## config.mk

```make
export PLATFORM = ihp-sg13g2
export DESIGN_NAME = seg_scan_ctrl
export DESIGN_NICKNAME = d
export VERILOG_FILES = /design/src/rtl/seg_scan_ctrl.sv
export SDC_FILE = /design/constraint.sdc
export NUM_CORES = 1
export LEC_CHECK = 0
export BUFFER_PORTS_ARGS = -buffer_cell sg13g2_buf_1
export CORE_ASPECT_RATIO = 1.1
export CORE_MARGIN = 17
export CORE_UTILIZATION = 45
export DETAILED_ROUTE_END_ITERATION = 12
export PLACE_DENSITY = 0.66
export SETUP_SLACK_MARGIN = 0.1
export SLEW_MARGIN = 20
export SYNTH_ARGS = -nofsm -noshare
export SYNTH_HDL_FRONTEND = slang
export SYNTH_SLANG_ARGS = --single-unit
```

## constraint.sdc

```tcl
create_clock -name clk -period 2 [get_ports clk]
set_clock_uncertainty 0.2 [all_clocks]
set_input_delay 0.1 -clock clk [delete_from_list [all_inputs] [get_ports clk]]
set_output_delay 0.1 -clock clk [all_outputs]
set_load 0.02 [all_outputs]
```

## src/rtl/seg_scan_ctrl.sv

```systemverilog
// seg_scan_ctrl: tear-free frame scan controller for an N-digit 7-seg display.
// In:  clk, rst_n, load, bcd_data, lz_blank_en
// Out: load_ack, frame_start, bcd_sel, dig_en_n, bcd_err
module seg_scan_ctrl #(
  parameter int NUM_DIGITS   = 4,
  parameter int SCAN_DIV     = 50000,
  parameter int GUARD_CYCLES = 500
) (
  input  logic                    clk,
  input  logic                    rst_n,
  input  logic                    load,
  input  logic [4*NUM_DIGITS-1:0] bcd_data,
  input  logic                    lz_blank_en,
  output logic                    load_ack,
  output logic                    frame_start,
  output logic [3:0]              bcd_sel,
  output logic [NUM_DIGITS-1:0]   dig_en_n,
  output logic                    bcd_err
);

  localparam int CW = $clog2(SCAN_DIV);
  localparam int IW = $clog2(NUM_DIGITS);
  localparam int DW = 4 * NUM_DIGITS;

  typedef enum logic {
    GUARD,
    ON
  } phase_t;

  phase_t                state;
  phase_t                state_nxt;
  logic [CW-1:0]         slot_cnt;
  logic [IW-1:0]         dig_idx;
  logic [DW-1:0]         disp;
  logic [DW-1:0]         pend;
  logic                  pend_v;

  logic                  slot_end;
  logic                  idx_end;
  logic                  frame_edge;
  logic                  commit;
  logic [DW-1:0]         disp_nxt;
  logic [3:0]            code_nxt;
  logic                  cur_blank;
  logic                  err_nxt;
  logic [NUM_DIGITS-1:0] onehot_n;
  logic [NUM_DIGITS-1:0] en_nxt;

  assign slot_end   = slot_cnt == CW'(SCAN_DIV - 1);
  assign idx_end    = dig_idx == IW'(NUM_DIGITS - 1);
  assign frame_edge = (slot_cnt == '0) && (dig_idx == '0);
  assign commit     = frame_edge && pend_v;

  // bcd_sel is loaded in the commit cycle, so it must see the new frame
  assign disp_nxt = commit ? pend : disp;

  always_comb begin
    logic tail_zero;
    code_nxt  = 4'd0;
    cur_blank = 1'b0;
    onehot_n  = '1;
    tail_zero = 1'b1;
    for (int i = NUM_DIGITS - 1; i >= 0; i--) begin
      tail_zero = tail_zero && (disp[4*i +: 4] == 4'd0);
      if (dig_idx == IW'(i)) begin
        code_nxt    = disp_nxt[4*i +: 4];
        onehot_n[i] = 1'b0;
        cur_blank   = (disp[4*i +: 4] > 4'd9) ||
                      ((i != 0) && lz_blank_en && tail_zero);
      end
    end
  end

  always_comb begin
    err_nxt = 1'b0;
    for (int i = 0; i < NUM_DIGITS; i++) begin
      if (pend[4*i +: 4] > 4'd9) err_nxt = 1'b1;
    end
  end

  always_comb begin
    state_nxt = state;
    en_nxt    = '1;
    if (slot_end) begin
      state_nxt = GUARD;
    end else if (slot_cnt == CW'(GUARD_CYCLES - 1)) begin
      state_nxt = ON;
    end
    if (state == ON && !cur_blank) begin
      en_nxt = onehot_n;
    end
  end

  always_ff @(posedge clk or negedge rst_n) begin
    if (!rst_n) begin
      state <= GUARD;
    end else begin
      state <= state_nxt;
    end
  end

  always_ff @(posedge clk or negedge rst_n) begin
    if (!rst_n) begin
      slot_cnt <= '0;
      dig_idx  <= '0;
    end else begin
      if (slot_end) begin
        slot_cnt <= '0;
        dig_idx  <= idx_end ? '0 : dig_idx + 1'b1;
      end else begin
        slot_cnt <= slot_cnt + 1'b1;
      end
    end
  end

  // a load in the commit cycle becomes the next pending frame
  always_ff @(posedge clk or negedge rst_n) begin
    if (!rst_n) begin
      pend   <= '0;
      pend_v <= 1'b0;
    end else if (load) begin
      pend   <= bcd_data;
      pend_v <= 1'b1;
    end else if (commit) begin
      pend_v <= 1'b0;
    end
  end

  always_ff @(posedge clk or negedge rst_n) begin
    if (!rst_n) begin
      disp    <= '0;
      bcd_err <= 1'b0;
    end else if (commit) begin
      disp    <= pend;
      bcd_err <= err_nxt;
    end
  end

  always_ff @(posedge clk or negedge rst_n) begin
    if (!rst_n) begin
      load_ack    <= 1'b0;
      frame_start <= 1'b0;
      bcd_sel     <= 4'd0;
      dig_en_n    <= '1;
    end else begin
      load_ack    <= commit;
      frame_start <= frame_edge;
      dig_en_n    <= en_nxt;
      if (slot_cnt == '0) begin
        bcd_sel <= code_nxt;
      end
    end
  end

endmodule

```

==> results of run 1 <==
-- Yosys cell counts, types with 3 or more instances --
master and count:
nand3b_1 3, xor2_1 4, buf_1 3, mux4_1 4, nand4_1 8, xnor2_1 11
nor2_1 10, nand2b_1 4, inv_1 10, and4_1 3, mux2_1 42, dfrbpq_1 63
nand3_1 7, nor4_1 9, nand2_1 5, nor3_1 5, o21ai_1 9
-- state kept, by name (all words and copies together) (netlist names) --
| register | cells |
|---|---|
| pend_v | 1 |
| dig_idx | 2 |
| slot_cnt | 16 |
| pend | 16 |
| bcd_sel | 4 |
| disp | 16 |
| frame_start | 1 |
| load_ack | 1 |
| state | 1 |
| dig_en_n | 4 |
| bcd_err | 1 |
-- per-layer routing --
metal / routed length (um) / track usage, %
Metal5: 0 / 0
Metal2: 4100 / 15.0
Metal3: 3500 / 9.28
Metal4: 94 / 0
-- worst register-to-register path, delay by kind of cell (launching register included) --
| family | cells | stage delay, ns |
|---|---|---|
| simple gates | 3 | 0.65 |
| flops | 1 | 0.23 |
| buf+inv | 1 | 0.21 |
| mux | 1 | 0.19 |
-- power breakdown --
group          switching (mW)  internal (mW)
clock                   0.336          0.603
sequential             0.0257           1.74
combinational          0.0453         0.0804
-- cells by family after synthesis --
| group | after synthesis | synth area share, % |
|---|---|---|
| DFF | 63 | 60.8 |
| and+or+nand+nor | 63 | 12.7 |
| muxes | 46 | 18.0 |
| xor gates and xnor gates | 15 | 4.29 |
| buffers and inverters | 15 | 2.25 |
| AOI/OAI and AO/OA | 11 | 1.97 |
-- path summary, 6_finish.rpt --
kind | from | to | slack, ns | cells past startpoint
worst max register to register | slot_cnt[9]$_DFF_PN0_ | disp[0]$_DFF_PN0_ | 0.41 | 5
worst max-delay path | slot_cnt[9]$_DFF_PN0_ | disp[0]$_DFF_PN0_ | 0.41 | 5
min in group asynchronous | rst_n | pend[5]$_DFFE_PN0P_ | 0.22 | 2
max in group asynchronous | rst_n | dig_en_n[3]$_DFF_PN1_ | 0.86 | 5
worst min-delay path | load | pend_v$_DFFE_PN0P_ | 0.02 | 4
worst min register to register | slot_cnt[12]$_DFF_PN0_ | slot_cnt[12]$_DFF_PN0_ | 0.10 | 1
-- stage by stage --
stage | utilization, % | std cells | setup slack (ns) | total power, mW | area [sq um]
after global placement | 50.3 | 255 | 0.405 | 1.87 | 5360
final | 57.3 | 295 | 0.409 | 2.83 | 6120
after floorplan | - | 213 | 0.529 | 1.83 | 5070
after global routing | 57.3 | 295 | 0.259 | 2.91 | 6120
after detailed placement | 50.3 | 255 | 0.402 | 1.88 | 5360
after CTS | 57.3 | 295 | 0.391 | 2.84 | 6120
-- repair_timing --
| item | 4_1_cts | 5_1_grt |
|---|---|---|
| hold buffers | 22 | 0 |
| setup buffers | 0 | 0 |
| endpoints found under the hold margin | 22 | 0 |
-- area by class of cell --
class / instances / share of cell area, %
Clock buffer: 17 / 6.41
Clock inverter: 1 / 0.0890
Inverter: 10 / 0.890
Multi-Input combinational cell: 135 / 30.6
Sequential cell: 63 / 50.4
Timing Repair Buffer: 69 / 11.5
==> results.toml, run 1 <==
[outcome]
run_status = "finished with violations"
violations = "max-fanout violations"

[drt]
wl_mm = 7.69
dr.pass1.iters = 4
wire_per_inst_um = 26.1
antenna_left = 0
drc = 0
num_vias = 1817
avgViaCountPerCell = 6.16
first_iter_violations = 138

[worst_setup_path]
critical_path_class = "flip-flop to flip-flop"
critPathArrivalTime_ns = 1.61
crit_family = "simple AND/OR/NAND/NOR gates"
start_kind = "flip-flop"
crit_chain = "nor4_1 -> nand3b_1 -> nor3_2 -> buf_1 -> mux2_1"
cp_num_buf_inv = 1
cp_max_fo = 7
cp.required_ns = 2.01
critical_path.max_stage_delay_ns = 0.28
end_kind = "flip-flop"
crit_slowest_cell = "nor3_2"

[synthesis]
yosysSeqAreaShare_pct = 60.8
syn_nets = 233
yosys_warnings = 1
synthCells = 213
synth_area_leader_cell = "dfrbpq_1"
ys.flop_type = "dfrbpq_1"
synth_top_area_share_pct = 60.8
ys_types = 27
ys_ff_latch = 63
netlist_area_sq_um = 5070
syn_avg_cell_area_sq_um = 23.8
synthTopCellsByArea = "dfrbpq_1 (61%), mux2_1 (15%), xnor2_1 (3.1%), mux4_1 (3.0%), nor4_1 (1.9%)"

[timing]
fin_hold_ws_ns = 0.0195
worst_slew_pin_slew_ns = 0.330
finalMaxSlewViolations = 0
drv_fanout = 1
slew_headroom_pct = 86.8
hold_viol = 0
max_freq_ghz = 0.628
rsz0062_at_grt = "false"
min_period_over_period_pct = 79.6
final.setup.tns_ns = 0
finalSetupViolations = 0
final.min_clock_period_ns = 1.59

[placement]
port_buffers = 30
globalplace.congestion = 0.480
dp.final_hpwl_mm = 5.48

[grt]
grt_antenna_before_repair = 0
grt_overflow = 0
grt_max_degree = 17
grtUsageTotal_pct = 5.94
grt_pass1_wl_mm = 12.7
grt_pass1_vias = 2010

[clock_network]
numClockSinks = 63
clkTransAtPathRegs_ns = 0.03
cts-buffers-inserted = 17
htreeDepth = 4
ctsResizeCount = 0
cts_tree = "built"
clock_path_buffers = 2
clock_latency_ns = 0.33
cts-root-buf = "buf_4"

[floorplan]
initial_core_util_pct = 47.6
ioPinCount = 31
die_y_um = 145
die-area_sq_um = 19700
die_w_um = 135
core-area_sq_um = 10700
rows = 28
nWellTaps = 0

[final_layout]
drive_above_1_share_pct = 7.80
nets = 316
final_common_cell = "dfrbpq_1"
seq_area_sq_um = 3090
antenna_cells = 0
fill_cells = 532
final_cell_mix = "dfrbpq_1 (63), buf_1 (44), mux2_1 (42)"
area_growth_pct = 20.6
multi_input_area_sq_um = 1870

[power_and_ir_drop]
ir_worst_vdd_mv = 3.63
p_per_area_nw_per_um2 = 463
cellLeakagePower_nw = 330

[hold_path]
hold_path.class = "input port to flip-flop"

[job]
max_cap_viol_count = 0
Power figures use the tool's default switching activity.
==> run 2, diff against run 1 <==
clock period = 1.58 ns   (was 2 ns; I/O delays follow)
==> run 2 against run 1 <==
The run still ends with max-fanout violations unresolved; utilization rose by 1.1 points; sequential share of layout area fell by 0.98 points; die area unchanged; flip-flop and latch count stayed put; worst hold slack improved by 0.075 ns; cell count rose by 4.4%; power grew 26%.
==> results.toml, run 2 (same netlist as run 1, synthesis figures left out) <==
[drt]
wl_mm = 7.44
antenna_left = 0
drc = 0
avgViaCountPerCell = 5.99
dr.pass1.iters = 4
metal2_length_mm = 3.79
num_vias = 1844
metal4_length_um = 37
wire_per_inst_um = 24.1
first_iter_violations = 70
wl_metal3_mm = 3.61

[timing]
slew_headroom_pct = 89.2
final.min_clock_period_ns = 1.41
fin_hold_ws_ns = 0.0946
max_freq_ghz = 0.711
finalMaxSlewViolations = 0
setup_ws_ns = 0.174
final.setup.tns_ns = 0
finalSetupViolations = 0
rsz0062_at_grt = "true"
worst_slew_pin_slew_ns = 0.271
min_period_over_period_pct = 89.0
drv_fanout = 1
hold_viol = 0

[floorplan]
core-area_sq_um = 10700
rows = 28
die_y_um = 145
die-area_sq_um = 19700
ioPinCount = 31
nWellTaps = 0
initial_core_util_pct = 47.6
die_w_um = 135

[worst_setup_path]
cp.required_ns = 1.59
cp_max_fo = 8
start_kind = "flip-flop"
critPathArrivalTime_ns = 1.41
end_kind = "flip-flop"
critical_path_class = "flip-flop to flip-flop"

[grt]
grt_pass1_vias = 1971
grt_antenna_before_repair = 0
grtUsageTotal_pct = 5.68
grt_overflow = 0
grt_pass1_wl_mm = 12.2
grt_max_degree = 17

[clock_network]
clkTransAtPathRegs_ns = 0.03
clock_latency_ns = 0.33
numClockSinks = 63
cts_tree = "built"
clock_path_buffers = 2
cts-buffers-inserted = 17
htreeDepth = 4
cts-root-buf = "buf_4"

[final_layout]
postLayoutCellArea_sq_um = 6240
nets = 329
post-route-util_pct = 58.5
drive_above_1_share_pct = 8.77
final_common_cell = "dfrbpq_1"
largest_registers = "disp x16, pend x16, slot_cnt x16"
area_growth_pct = 23.0
fill_cells = 542
antenna_cells = 0
final_cell_mix = "dfrbpq_1 (63), buf_1 (55), mux2_1 (42)"

[placement]
dp_slack_ns = 0.138
globalplace.congestion = 0.478
dp.final_hpwl_mm = 5.58
place_area_sq_um = 5460
port_buffers = 30

[power_and_ir_drop]
p_per_area_nw_per_um2 = 571
cellLeakagePower_nw = 320
ir_worst_vdd_mv = 6.66

[hold_path]
hold_path.class = "input port to flip-flop"

[job]
max_cap_viol_count = 0

[outcome]
run_status = "finished with violations"
violations = "max-fanout violations"
==> run 2: through the flow <==
stage	power (mW)	instances
finish	3.56	308
global route	3.67	308
CTS	3.59	305
detailed placement	2.38	266
global placement	2.37	266
floorplan	2.32	213
==> run 2: report_power, final <==
group | switching [mW] | total, mW | internal, mW
clock | 0.410 | 1.17 | 0.762
sequential | 0.0318 | 2.23 | 2.20
combinational | 0.0561 | 0.154 | 0.0983
total | 0.498 | 3.56 | 3.06
==> run 2: metal layers <==
metal	track usage (%)	share of wire, %	vias to the layer above
Metal3	10.1	48	10
Metal5	0	0	-
Metal1	-	-	1021
Metal2	12.8	51	813
Metal4	0.0685	0.50	0
==> run 2: layout make-up <==
cell class / count / area (sq um) / area share, %
clock inverter: 1 / 5.44 / 0.0872
clock buffer: 17 / 392 / 6.28
inverter: 10 / 54.4 / 0.872
timing repair buffer: 82 / 816 / 13.1
multi-input combinational: 135 / 1890 / 30.2
sequential: 63 / 3090 / 49.5
==> run 2: critical path, cell delays in order (launching register included) <==
cell      delay (ns)
dfrbpq_1        0.19
buf_1           0.17
nand2_1         0.15
nor3_1          0.25
and4_1          0.23
xor2_1          0.10
==> run 2: repair_timing <==
| action | in CTS | in global routing |
|---|---|---|
| setup endpoints to repair | 0 | 16 |
| gates resized for setup | 0 | 1 |
| hold buffers | 21 | 0 |
| setup buffers | 0 | 3 |
| endpoints found under the hold margin | 26 | 0 |
==> run 2: path summary, 6_finish.rpt <==
check | from | endpoint | depth (start not counted) | slack [ns]
setup reg to reg | slot_cnt[4]$_DFF_PN0_ | slot_cnt[12]$_DFF_PN0_ | 5 | 0.17
max in group asynchronous | rst_n | disp[9]$_DFF_PN0_ | 4 | 0.54
hold / removal | bcd_data[14] | pend[14]$_DFFE_PN0P_ | 3 | 0.09
min in group asynchronous | rst_n | pend[2]$_DFFE_PN0P_ | 2 | 0.23
hold reg to reg | slot_cnt[12]$_DFF_PN0_ | slot_cnt[12]$_DFF_PN0_ | 1 | 0.11
setup / recovery | slot_cnt[4]$_DFF_PN0_ | slot_cnt[12]$_DFF_PN0_ | 5 | 0.17
